File: config.mk
export PLATFORM = asap7
export DESIGN_NAME = usb_rx_pkt_ctrl
export DESIGN_NICKNAME = d
export VERILOG_FILES = /design/src/rtl/usb_rx_pkt_ctrl.sv
export SDC_FILE = /design/constraint.sdc
export NUM_CORES = 1
export LEC_CHECK = 0
export BUFFER_PORTS_ARGS = -buffer_cell BUFx2_ASAP7_75t_R
export CORE_ASPECT_RATIO = 0.5
export CORE_MARGIN = 2
export CORE_UTILIZATION = 50
export CORNER = BC
export DETAILED_ROUTE_END_ITERATION = 6
export PLACE_DENSITY = 0.82
export SLEW_MARGIN = 20
export SYNTH_ARGS = -nofsm -noshare
export SYNTH_HDL_FRONTEND = slang
export SYNTH_SLANG_ARGS = --single-unit
File: constraint.sdc
# times in ps, capacitances in fF
create_clock -name clk -period 225 [get_ports clk]
set_input_delay 45 -clock clk [delete_from_list [all_inputs] [get_ports clk]]
set_output_delay 45 -clock clk [all_outputs]
set_load 2 [all_outputs]
File: src/rtl/usb_rx_pkt_ctrl.sv
// USB receive packet controller: tracks SYNC/PID/payload/EOP framing, streams
// payload bytes to the receive FIFO and flags framing errors.
`timescale 1ns/1ps

module usb_rx_pkt_ctrl #(
  parameter int unsigned MAX_DATA_BYTES = 64,
  parameter int unsigned BUF_DEPTH      = 64,
  parameter int unsigned OCC_W          = 7,
  parameter int unsigned PID_CHECK      = 1
) (
  input  logic                                 clk,
  input  logic                                 n_rst,
  input  logic                                 d_edge,
  input  logic                                 eop,
  input  logic                                 byte_received,
  input  logic [7:0]                           rcv_data,
  input  logic [OCC_W-1:0]                     buffer_occupancy,
  output logic                                 rx_transfer_active,
  output logic                                 rx_error,
  output logic [3:0]                           rx_packet,
  output logic                                 rx_data_ready,
  output logic [7:0]                           rx_packet_data,
  output logic                                 store_rx_packet_data,
  output logic                                 flush,
  output logic [$clog2(MAX_DATA_BYTES+3)-1:0]  rx_byte_count
);

  localparam int unsigned      CNT_W      = $clog2(MAX_DATA_BYTES + 3);
  localparam logic [CNT_W-1:0] CNT_LIMIT  = CNT_W'(MAX_DATA_BYTES + 3);
  localparam logic [CNT_W-1:0] CNT_TWO    = CNT_W'(2);
  localparam logic [OCC_W-1:0] OCC_FULL   = OCC_W'(BUF_DEPTH);
  localparam logic [7:0]       SYNC_BYTE  = 8'h80;

  localparam logic [3:0] PID_OUT   = 4'b0001;
  localparam logic [3:0] PID_IN    = 4'b1001;
  localparam logic [3:0] PID_DATA0 = 4'b0011;
  localparam logic [3:0] PID_DATA1 = 4'b1011;
  localparam logic [3:0] PID_ACK   = 4'b0010;
  localparam logic [3:0] PID_NAK   = 4'b1010;
  localparam logic [3:0] PID_STALL = 4'b1110;

  typedef enum logic [2:0] {
    IDLE   = 3'd0,
    SYNC   = 3'd1,
    PID    = 3'd2,
    TOKEN  = 3'd3,
    DATA   = 3'd4,
    HSHAKE = 3'd5,
    ERR    = 3'd6,
    DONE   = 3'd7
  } state_t;

  typedef enum logic [1:0] {
    PK_BAD    = 2'd0,
    PK_TOKEN  = 2'd1,
    PK_DATA   = 2'd2,
    PK_HSHAKE = 2'd3
  } pid_kind_t;

  state_t           state, state_nxt;
  pid_kind_t        pid_kind;
  logic             error_nxt;
  logic [3:0]       packet_nxt;
  logic [7:0]       data_nxt;
  logic [CNT_W-1:0] count_nxt;
  logic [CNT_W-1:0] cnt_inc;
  logic             store_nxt;
  logic             flush_nxt;
  logic             ready_nxt;
  logic             active_nxt;

  // PID class from the lower nibble, optionally gated by the complement check
  always_comb begin
    pid_kind = PK_BAD;
    case (rcv_data[3:0])
      PID_OUT, PID_IN:             pid_kind = PK_TOKEN;
      PID_DATA0, PID_DATA1:        pid_kind = PK_DATA;
      PID_ACK, PID_NAK, PID_STALL: pid_kind = PK_HSHAKE;
      default:                     pid_kind = PK_BAD;
    endcase
    if ((PID_CHECK != 0) && (rcv_data[7:4] != ~rcv_data[3:0])) begin
      pid_kind = PK_BAD;
    end
  end

  // Next-state and next-output logic; a received byte always wins over eop
  always_comb begin
    state_nxt  = state;
    error_nxt  = rx_error;
    packet_nxt = rx_packet;
    data_nxt   = rx_packet_data;
    count_nxt  = rx_byte_count;
    store_nxt  = 1'b0;
    flush_nxt  = 1'b0;
    cnt_inc    = rx_byte_count + CNT_W'(1);

    case (state)
      IDLE: begin
        if (d_edge) begin
          state_nxt = SYNC;
          count_nxt = '0;
          error_nxt = 1'b0;
        end
      end

      SYNC: begin
        if (byte_received) begin
          state_nxt = (rcv_data == SYNC_BYTE) ? PID : ERR;
        end else if (eop) begin
          state_nxt = ERR;
        end
      end

      PID: begin
        if (byte_received) begin
          case (pid_kind)
            PK_TOKEN: begin
              state_nxt  = TOKEN;
              packet_nxt = rcv_data[3:0];
            end
            PK_DATA: begin
              state_nxt  = DATA;
              packet_nxt = rcv_data[3:0];
              flush_nxt  = 1'b1;
            end
            PK_HSHAKE: begin
              state_nxt  = HSHAKE;
              packet_nxt = rcv_data[3:0];
            end
            default: state_nxt = ERR;
          endcase
        end else if (eop) begin
          state_nxt = ERR;
        end
      end

      TOKEN: begin
        if (byte_received) begin
          count_nxt = cnt_inc;
          data_nxt  = rcv_data;
          if (rx_byte_count == CNT_TWO) begin
            state_nxt = ERR;
          end
        end else if (eop) begin
          state_nxt = (rx_byte_count == CNT_TWO) ? DONE : ERR;
        end
      end

      DATA: begin
        if (byte_received) begin
          if (buffer_occupancy >= OCC_FULL) begin
            state_nxt = ERR;
          end else begin
            count_nxt = cnt_inc;
            if (cnt_inc == CNT_LIMIT) begin
              state_nxt = ERR;
            end else begin
              data_nxt  = rcv_data;
              store_nxt = 1'b1;
            end
          end
        end else if (eop) begin
          state_nxt = (rx_byte_count >= CNT_TWO) ? DONE : ERR;
        end
      end

      HSHAKE: begin
        if (byte_received) begin
          state_nxt = ERR;
        end else if (eop) begin
          state_nxt = DONE;
        end
      end

      ERR: begin
        if (eop) begin
          state_nxt = IDLE;
        end
      end

      DONE:    state_nxt = IDLE;
      default: state_nxt = IDLE;
    endcase

    // Error entry: flag sticks until the next packet start, FIFO is discarded
    if ((state_nxt == ERR) && (state != ERR)) begin
      error_nxt  = 1'b1;
      flush_nxt  = 1'b1;
      packet_nxt = 4'h0;
    end

    ready_nxt  = (state_nxt == DONE);
    active_nxt = (state_nxt != IDLE) && (state_nxt != DONE);
  end

  // State and registered outputs
  always_ff @(posedge clk or negedge n_rst) begin
    if (!n_rst) begin
      state                <= IDLE;
      rx_transfer_active   <= 1'b0;
      rx_error             <= 1'b0;
      rx_packet            <= 4'h0;
      rx_data_ready        <= 1'b0;
      rx_packet_data       <= 8'h00;
      store_rx_packet_data <= 1'b0;
      flush                <= 1'b0;
      rx_byte_count        <= '0;
    end else begin
      state                <= state_nxt;
      rx_transfer_active   <= active_nxt;
      rx_error             <= error_nxt;
      rx_packet            <= packet_nxt;
      rx_data_ready        <= ready_nxt;
      rx_packet_data       <= data_nxt;
      store_rx_packet_data <= store_nxt;
      flush                <= flush_nxt;
      rx_byte_count        <= count_nxt;
    end
  end

endmodule
File: asap7_excerpts/config.mk
# From asap7/config.mk (excerpt)
# A value set with ?= is a default, which the design's own settings replace.
export DONT_USE_CELLS          = *x1p*_ASAP7* *xp*_ASAP7*
export DONT_USE_CELLS          += SDF* ICG*
export IO_PLACER_H             ?= M4
export IO_PLACER_V             ?= M5
export PLACE_DENSITY ?= 0.60
export MIN_ROUTING_LAYER       ?= M2
export MIN_CLK_ROUTING_LAYER   ?= M4
export MAX_ROUTING_LAYER       ?= M7
File: asap7_excerpts/tech.lef
# From asap7/lef/asap7_tech_1x_201209.lef (excerpt)
LAYER M2
  TYPE ROUTING ;
  DIRECTION HORIZONTAL ;
  WIDTH 0.018 ;
  PITCH 0.045 0.036 ;
END M2
LAYER M3
  TYPE ROUTING ;
  DIRECTION VERTICAL ;
  PITCH 0.036 ;
  WIDTH 0.018 ;
END M3
LAYER M4
  TYPE ROUTING ;
  DIRECTION HORIZONTAL ;
  PITCH 0.048 ;
  WIDTH 0.024 ;
END M4
LAYER M5
  TYPE ROUTING ;
  DIRECTION VERTICAL ;
  PITCH 0.048 ;
  WIDTH 0.024 ;
END M5
LAYER M6
  TYPE ROUTING ;
  DIRECTION HORIZONTAL ;
  PITCH 0.064 ;
  WIDTH 0.032 ;
END M6
LAYER M7
  TYPE ROUTING ;
  DIRECTION VERTICAL ;
  PITCH 0.064 ;
  WIDTH 0.032 ;
  TYPE ROUTING ;
  DIRECTION VERTICAL ;
END M7
# From asap7/lef/asap7sc7p5t_28_R_1x_220121a.lef (excerpt)
SITE asap7sc7p5t
  CLASS CORE ;
  SIZE 0.054 BY 0.270 ;
END asap7sc7p5t
File: asap7_excerpts/setRC.tcl
# From asap7/setRC.tcl (excerpt)
# Resistance in kohm and capacitance in fF, per um of wire. Final timing uses extracted values instead.
set_layer_rc -layer M2 -resistance 4.62311E-02 -capacitance 1.84542E-01
set_layer_rc -layer M3 -resistance 3.63251E-02 -capacitance 1.53955E-01
set_layer_rc -layer M4 -resistance 2.03083E-02 -capacitance 1.89434E-01
set_layer_rc -layer M5 -resistance 1.93005E-02 -capacitance 1.71593E-01
set_layer_rc -layer M6 -resistance 1.18619E-02 -capacitance 1.76146E-01
set_layer_rc -layer M7 -resistance 1.25311E-02 -capacitance 1.47030E-01
set_wire_rc -signal -resistance 3.23151E-02 -capacitance 1.73323E-01
set_wire_rc -clock -resistance 5.13971E-02 -capacitance 1.44549E-01
File: asap7_excerpts/cells.lib
/* Parts of the Liberty data used for synthesis and timing (excerpt, values as in the source).
   Cells: for some kinds of gate, the type with the most total area after synthesis. It also covers
   part of the worst setup path after synthesis. Delay tables are given for some arcs of that path,
   cut to the rows and columns near its slews and loads. Where several tables fit an arc's edges,
   the slowest sets its delay; tables that set no delay on this path are left out. Units and nominal
   conditions, the same in each file, are given once. Everything else is left out. */
/* asap7/lib/NLDM/asap7sc7p5t_AO_RVT_FF_nldm_211120.lib.gz */
library (asap7sc7p5t_AO_RVT_FF_nldm_211120) {
  delay_model : table_lookup;
  capacitive_load_unit (1,ff);
  leakage_power_unit : "1pW";
  time_unit : "1ps";
  voltage_unit : "1V";
  input_threshold_pct_fall : 50;
  input_threshold_pct_rise : 50;
  nom_temperature : 0;
  nom_voltage : 0.77;
  output_threshold_pct_fall : 50;
  output_threshold_pct_rise : 50;
  slew_lower_threshold_pct_fall : 10;
  slew_lower_threshold_pct_rise : 10;
  slew_upper_threshold_pct_fall : 90;
  slew_upper_threshold_pct_rise : 90;
  operating_conditions (PVT_0P77V_0C) {
    process : 1;
    temperature : 0;
    voltage : 0.77;
  }
  cell (AO21x1_ASAP7_75t_R) {
    area : 0.08748;
    leakage_power () {
      value : 82.0151;
    }
    pin (Y) {
      direction : output;
      function : "(A1 * A2) + (B)";
      max_capacitance : 46.08;
    }
    pin (A1) {
      direction : input;
      capacitance : 0.620008;
      rise_capacitance : 0.620008;
      fall_capacitance : 0.611597;
    }
    pin (A2) {
      direction : input;
      capacitance : 0.634173;
      rise_capacitance : 0.634173;
      fall_capacitance : 0.634001;
    }
    pin (B) {
      direction : input;
      capacitance : 0.634463;
      rise_capacitance : 0.626818;
      fall_capacitance : 0.634463;
    }
  }
}
/* asap7/lib/NLDM/asap7sc7p5t_INVBUF_RVT_FF_nldm_220122.lib.gz */
library (asap7sc7p5t_INVBUF_RVT_FF_nldm_211120) {
  lu_table_template (delay_template_7x7_x1) {
    variable_1 : input_net_transition;
    variable_2 : total_output_net_capacitance;
  }
  cell (BUFx6f_ASAP7_75t_R) {
    area : 0.1458;
    pin (Y) {
      direction : output;
      function : "A";
      max_capacitance : 184.32;
      timing () {
        related_pin : "A";
        timing_sense : positive_unate;
        timing_type : combinational;
        cell_fall (delay_template_7x7_x1) {
          index_1 ("5, 10, 20, 40");
          index_2 ("2.88, 5.76, 11.52, 23.04");
          values ( \
            "11.6621, 13.293, 16.0337, 20.8956", \
            "13.3651, 14.9841, 17.745, 22.5971", \
            "16.4406, 18.0847, 20.795, 25.6444", \
            "20.8547, 22.59, 25.426, 30.38" \
          );
        }
      }
    }
    pin (A) {
      direction : input;
      capacitance : 1.33316;
      rise_capacitance : 1.33316;
      fall_capacitance : 1.32962;
    }
  }
  cell (INVx1_ASAP7_75t_R) {
    area : 0.04374;
    leakage_power () {
      value : 32.6162;
    }
    pin (Y) {
      direction : output;
      function : "!A";
      max_capacitance : 46.08;
    }
    pin (A) {
      direction : input;
      capacitance : 0.683716;
      rise_capacitance : 0.683678;
      fall_capacitance : 0.683716;
    }
  }
}
/* asap7/lib/NLDM/asap7sc7p5t_OA_RVT_FF_nldm_211120.lib.gz */
library (asap7sc7p5t_OA_RVT_FF_nldm_211120) {
  lu_table_template (delay_template_7x7_x1) {
    variable_1 : input_net_transition;
    variable_2 : total_output_net_capacitance;
  }
  cell (OA211x2_ASAP7_75t_R) {
    area : 0.11664;
    pin (Y) {
      direction : output;
      function : "(A1 * B * C) + (A2 * B * C)";
      max_capacitance : 92.16;
      timing () {
        related_pin : "B";
        timing_sense : positive_unate;
        timing_type : combinational;
        when : "(A1 * A2 * C)";
        cell_fall (delay_template_7x7_x1) {
          index_1 ("10, 20, 40");
          index_2 ("1.44, 2.88, 5.76");
          values ( \
            "27.1545, 30.0301, 34.6137", \
            "30.2822, 33.1619, 37.7473", \
            "37.2423, 40.0897, 44.6696" \
          );
        }
      }
      timing () {
        related_pin : "C";
        timing_sense : positive_unate;
        timing_type : combinational;
        when : "(A1 * A2 * B)";
        cell_fall (delay_template_7x7_x1) {
          index_1 ("10, 20");
          index_2 ("1.44, 2.88");
          values ( \
            "28.6706, 31.5883", \
            "31.9513, 34.8739" \
          );
        }
      }
    }
    pin (A1) {
      direction : input;
      capacitance : 0.541166;
      rise_capacitance : 0.536639;
      fall_capacitance : 0.541166;
    }
    pin (A2) {
      direction : input;
      capacitance : 0.570419;
      rise_capacitance : 0.570067;
      fall_capacitance : 0.570419;
    }
    pin (B) {
      direction : input;
      capacitance : 0.437017;
      rise_capacitance : 0.437017;
      fall_capacitance : 0.430291;
    }
    pin (C) {
      direction : input;
      capacitance : 0.447261;
      rise_capacitance : 0.447261;
      fall_capacitance : 0.439142;
    }
  }
}
/* asap7/lib/NLDM/asap7sc7p5t_SIMPLE_RVT_FF_nldm_211120.lib.gz */
library (asap7sc7p5t_SIMPLE_RVT_FF_nldm_250407) {
  lu_table_template (delay_template_7x7) {
    variable_1 : input_net_transition;
    variable_2 : total_output_net_capacitance;
  }
  cell (AND4x2_ASAP7_75t_R) {
    area : 0.11664;
    pin (Y) {
      direction : output;
      function : "(A * B * C * D)";
      max_capacitance : 92.16;
      timing () {
        related_pin : "D";
        timing_sense : positive_unate;
        timing_type : combinational;
        cell_fall (delay_template_7x7) {
          index_1 ("5, 10");
          index_2 ("1.44, 2.88, 5.76");
          values ( \
            "13.6586, 15.8453, 19.6057", \
            "15.3829, 17.5674, 21.327" \
          );
        }
      }
    }
    pin (A) {
      direction : input;
      capacitance : 0.656848;
      rise_capacitance : 0.655768;
      fall_capacitance : 0.656848;
    }
    pin (B) {
      direction : input;
      capacitance : 0.613642;
      rise_capacitance : 0.613642;
      fall_capacitance : 0.602716;
    }
    pin (C) {
      direction : input;
      capacitance : 0.611367;
      rise_capacitance : 0.611367;
      fall_capacitance : 0.600087;
    }
    pin (D) {
      direction : input;
      capacitance : 0.629098;
      rise_capacitance : 0.629098;
      fall_capacitance : 0.616871;
    }
  }
  cell (NAND2x1_ASAP7_75t_R) {
    area : 0.08748;
    cell_leakage_power : 73.0228;
    leakage_power () {
      value : 73.0228;
    }
    pin (Y) {
      direction : output;
      function : "(!A) + (!B)";
      max_capacitance : 46.08;
    }
    pin (A) {
      direction : input;
      capacitance : 1.07898;
      rise_capacitance : 1.07898;
      fall_capacitance : 1.04531;
    }
    pin (B) {
      direction : input;
      capacitance : 1.08055;
      rise_capacitance : 1.07894;
      fall_capacitance : 1.08055;
    }
  }
  cell (OR4x1_ASAP7_75t_R) {
    area : 0.10206;
    pin (Y) {
      direction : output;
      function : "(A) + (B) + (C) + (D)";
      max_capacitance : 46.08;
      timing () {
        related_pin : "D";
        timing_sense : positive_unate;
        timing_type : combinational;
        cell_fall (delay_template_7x7) {
          index_1 ("5, 10");
          index_2 ("0.72, 1.44");
          values ( \
            "25.4774, 28.3551", \
            "26.2724, 29.148" \
          );
        }
      }
    }
    pin (A) {
      direction : input;
      capacitance : 0.65693;
      rise_capacitance : 0.65693;
      fall_capacitance : 0.65538;
    }
    pin (B) {
      direction : input;
      capacitance : 0.613645;
      rise_capacitance : 0.602144;
      fall_capacitance : 0.613645;
    }
    pin (C) {
      direction : input;
      capacitance : 0.612334;
      rise_capacitance : 0.599666;
      fall_capacitance : 0.612334;
    }
    pin (D) {
      direction : input;
      capacitance : 0.630443;
      rise_capacitance : 0.61667;
      fall_capacitance : 0.630443;
    }
  }
  cell (OR4x2_ASAP7_75t_R) {
    area : 0.11664;
    pin (Y) {
      direction : output;
      function : "(A) + (B) + (C) + (D)";
      max_capacitance : 92.16;
      timing () {
        related_pin : "D";
        timing_sense : positive_unate;
        timing_type : combinational;
        cell_fall (delay_template_7x7) {
          index_1 ("5, 10");
          index_2 ("2.88, 5.76");
          values ( \
            "34.883, 40.1276", \
            "35.6892, 40.9294" \
          );
        }
      }
    }
    pin (A) {
      direction : input;
      capacitance : 0.656953;
      rise_capacitance : 0.656953;
      fall_capacitance : 0.655805;
    }
    pin (B) {
      direction : input;
      capacitance : 0.61397;
      rise_capacitance : 0.602273;
      fall_capacitance : 0.61397;
    }
    pin (C) {
      direction : input;
      capacitance : 0.611683;
      rise_capacitance : 0.599487;
      fall_capacitance : 0.611683;
    }
    pin (D) {
      direction : input;
      capacitance : 0.629715;
      rise_capacitance : 0.616013;
      fall_capacitance : 0.629715;
    }
  }
  cell (XOR2x1_ASAP7_75t_R) {
    area : 0.17496;
    pin (Y) {
      direction : output;
      function : "(A * !B) + (!A * B)";
      max_capacitance : 46.08;
      timing () {
        related_pin : "A";
        timing_sense : positive_unate;
        timing_type : combinational;
        when : "!B";
        cell_fall (delay_template_7x7) {
          index_1 ("5, 10");
          index_2 ("0.72, 1.44");
          values ( \
            "16.1267, 17.5596", \
            "17.2522, 18.6806" \
          );
        }
      }
    }
    pin (A) {
      direction : input;
      capacitance : 1.70045;
      rise_capacitance : 1.70045;
      fall_capacitance : 1.6877;
    }
    pin (B) {
      direction : input;
      capacitance : 1.69692;
      rise_capacitance : 1.69692;
      fall_capacitance : 1.63552;
    }
  }
}
/* asap7/lib/NLDM/asap7sc7p5t_SEQ_RVT_FF_nldm_220123.lib */
library (asap7sc7p5t_SEQ_RVT_FF_nldm_220123) {
  cell (DFFASRHQNx1_ASAP7_75t_R) {
    area : 0.37908;
    leakage_power () {
      value : 190.671;
    }
    pin (QN) {
      direction : output;
      function : "IQN";
      max_capacitance : 46.08;
    }
    pin (CLK) {
      direction : input;
      capacitance : 0.503152;
      rise_capacitance : 0.503152;
      fall_capacitance : 0.502958;
    }
    pin (D) {
      direction : input;
      capacitance : 0.623429;
      rise_capacitance : 0.623429;
      fall_capacitance : 0.620511;
    }
    pin (RESETN) {
      direction : input;
      capacitance : 0.802909;
      rise_capacitance : 0.802909;
      fall_capacitance : 0.800303;
    }
    pin (SETN) {
      direction : input;
      capacitance : 1.16446;
      rise_capacitance : 1.16211;
      fall_capacitance : 1.16446;
    }
    ff (IQN,IQNN) {
      clear : "!SETN";
      clocked_on : "CLK";
      next_state : "!D";
      preset : "!RESETN";
    }
  }
}
# Cells and area after synthesis, for the excerpt's cell types
[synth_cells_by_type]
columns = ["lib_cell", "count", "area_um2"]
rows = [
  ["DFFASRHQNx1", 27, 10.235],
  ["AO21x1", 21, 1.837],
  ["INVx1", 36, 1.575],
  ["NAND2x1", 13, 1.137],
  ["OA211x2", 7, 0.816],
  ["BUFx6f", 5, 0.729],
  ["XOR2x1", 2, 0.350],
  ["AND4x2", 2, 0.233],
  ["OR4x1", 2, 0.204],
  ["OR4x2", 1, 0.117],
  ["types not in the excerpt (23)", 85, 8.588],
  ["all cells", 201, 25.821],
]

# Slew, load and delay along the worst setup path after synthesis
# Ideal clock, no wire load.
[synth_path_start]
path_type = "input -> register"
input_arrival_ps = 45.0
[synth_path_arcs]
columns = ["lib_cell", "arc", "edges", "input_slew_ps", "fanout", "load_cap_fF", "cell_delay_ps"]
rows = [
  ["BUFx6f", "A to Y", "fall to fall", 0.0, 8, 7.09, 12.2],
  ["XOR2x1", "A to Y", "fall to fall", 9.4, 1, 0.62, 16.9],
  ["AND4x2", "D to Y", "fall to fall", 8.3, 6, 3.99, 18.4],
  ["OA211x2", "B to Y", "fall to fall", 12.8, 1, 0.63, 26.4],
  ["OR4x1", "D to Y", "fall to fall", 9.2, 1, 1.33, 28.6],
  ["BUFx6f", "A to Y", "fall to fall", 13.1, 5, 4.09, 15.0],
  ["OR4x2", "D to Y", "fall to fall", 7.0, 6, 4.30, 37.8],
  ["OA211x2", "C to Y", "fall to fall", 19.6, 1, 0.62, 30.2],
]
[synth_capture]
t_arrival_ps = 230.5
required_ps = 219.1
setup_slack_ps = -11.5

==> qor.yml <==
rows: 18
setup_viol: 3
cts_buffers: 3
cts_hold_buffers: 0
syn_area_um2: 25.8
grt_overflow: 0
crit_buf_inv: 0
worstPathArrival_ps: 265
drive_gt1_share_pct: 38.3
required_ps: 263
via_count: 2080
fin_nets: 308
grt_pass1_wl_um: 888
path_common_cell: "AND4x1"
vdd_drop_max_v: 0.0108
wl_per_cell_um: 1.73
placed_area_um2: 31.9
avgSynthCellArea_um2: 0.128
ys_ff_latch: 27
grt_max_degree: 28
final_antenna_net_count: 0
min_period_over_period_pct: 101
clk_pin_slew_worst_paths_ps: 33
drc: 0
portBuffers: 37
grt_setup_unrepaired: "true"
dr.pass1.iters: 4
cpPeakStageDelay_ps: 54
powerDensity_nw_per_um2: 31000
crit_path_max_fanout: 6
die_width_um: 14.2
cts-root-buf: "BUFx2"
routed_wl_um: 560
violations: "negative setup slack"
clock_latency_ps: 38
initial_core_util_pct: 52.6
mostFrequentLayoutCell: "BUFx2"
syn_inst: 201
async_flop_share_pct: 100
place_ws_ps: -1.50
antenna_cells: 0
seq_area_frac_synth_pct: 39.6
cts.sinks: 27
drt_iter0_markers: 50
worst_slew_pin_slew_ps: 97.1
worstPathCellList: "AND4x1 -> AND4x1 -> NOR3x1 -> OA221x2 -> OR4x2 -> OA211x2"
yosysWarnings: 1
syn2layout_area_growth_pct: 26.8
finalWorstSetupSlack_ps: -1.57
htree_levels: 1
fin_worst_skew_ps: 3.21
worstSetupPathType: "reg -> reg"
fmax_mhz: 4410
total_power_mw: 1.01
maxSlewViolCount: 0
critPathTopFamily: "simple AND/OR/NAND/NOR gates"
post_synth_num_cell_types: 33
status: "finished, violations left"
fp.dieArea_um2: 129
io_pins: 44
track_usage_pct: 5.30
min_period_ps: 227
hold_slack_ps: 11.0
routabilityCongestion: 0.578
fin_setup_tns_ps: -4.01
timing.slew.headroom_pct: 69.6
cpMaxStageDelayCell: "DFFASRHQNx1"
die_h_um: 9.08
hold_class: "in -> async"
final_cell_mix: "BUFx2 (40), INVx1 (36), BUFx3 (29)"
fin_area_um2: 32.7
clock_path_buffers: 2
synth_flop_cell: "DFFASRHQNx1"
dp_hpwl_um: 453
power.leakage_nw: 18.3
core_um2: 49.1
crit_path_end_kind: "flop"
cap_violations: 0
grt_pass1_vias: 1882
tritoncts: "done"
via_per_inst: 6.44
startpoint_type: "flop"
hold_violations: 0
[Yosys cell counts (3+ instances only)]
cell type	instances	area, um^2
DFFASRHQNx1	27	10.2
OR2x2	6	0.525
OR3x1	7	0.612
OAI21x1	4	0.467
XOR2x2	3	0.481
NOR2x1	12	1.05
AND3x1	8	0.700
OA21x2	4	0.408
AO21x1	21	1.84
NAND2x1	13	1.14
INVx1	36	1.57
AND5x1	3	0.350
AND4x1	5	0.510
AND2x2	11	0.962
BUFx6f	5	0.729
OA211x2	7	0.816
BUFx2	5	0.365
[worst paths after layout]
check | from | endpoint | slack (ps) | cells past startpoint
setup / recovery | rx_byte_count[4] | rx_packet[2] | -2 | 6
hold / removal | n_rst | rx_byte_count[4] | 11 | 1
setup reg to reg | rx_byte_count[4] | rx_packet[2] | -2 | 6
hold reg to reg | rx_error | rx_error | 39 | 1
max in group asynchronous | n_rst | rx_packet[1] | 186 | 1
min in group clk | rcv_data[6] | rx_packet_data[6] | 18 | 2
[sequential cells by signal (all words and copies together), names as in the netlist]
name / flops
rx_transfer_active: 1
state: 3
rx_packet_data: 8
rx_error: 1
rx_data_ready: 1
rx_byte_count: 7
flush: 1
rx_packet: 4
store_rx_packet_data: 1
[power breakdown]
group | leakage [nW] | switching, mW | internal (mW)
logic | 15.0 | 0.307 | 0.309
registers | 2.96 | 0.0500 | 0.243
clock network | 0.359 | 0.0566 | 0.0487
[metrics by stage]
step / utilization, % / std cells
floorplan: - / 227
global placement: 65.0 / 315
detailed placement: 65.0 / 315
CTS: 66.5 / 322
global route: 66.7 / 323
finish: 66.7 / 323
[timing repair]
action                                  in CTS  in global routing
resized for setup                            0                  1
endpoints found under the hold margin        0                  0
setup buffers                                3                  1
pin swaps                                    3                  0
endpoints found under the setup margin       3                  4
[logic make-up (layout without fill, tap and decap cells)]
family	Yosys count	in the layout	share of synthesized area (%)
simple gates	76	76	28.2
buf+inv	49	109	11.1
flops	27	27	39.6
compound gates	43	43	17.6
other cells	1	27	0.169
xor+xnor	5	5	3.22
[worst reg2reg max path, stage by stage (launching register included)]
cell and delay [ps]:
DFFASRHQNx1 54, AND4x1 29, AND4x1 29, NOR3x1 16, OA221x2 31, OR4x2 37, OA211x2 31
[routing by layer]
layer / vias to the layer above / wire length (um) / global-route usage [%]
M3: 134 / 265 / 10.7
M1: 806 / - / -
M7: - / 0 / 0
M5: 0 / 35 / 1.80
M2: 1112 / 198 / 11.1
M4: 28 / 60 / 2.27
M6: 0 / 0 / 0
[cell type report]
type	instances	area (um^2)
Multi-Input combinational cell	124	12.8
Inverter	38	1.69
Timing Repair Buffer	67	5.38
Tie cell	27	1.18
Fill cell	264	16.3
Clock buffer	4	0.452
Sequential cell	27	10.2
Tap cell	36	1.05
Note: power is estimated with default switching activity, not from simulation.
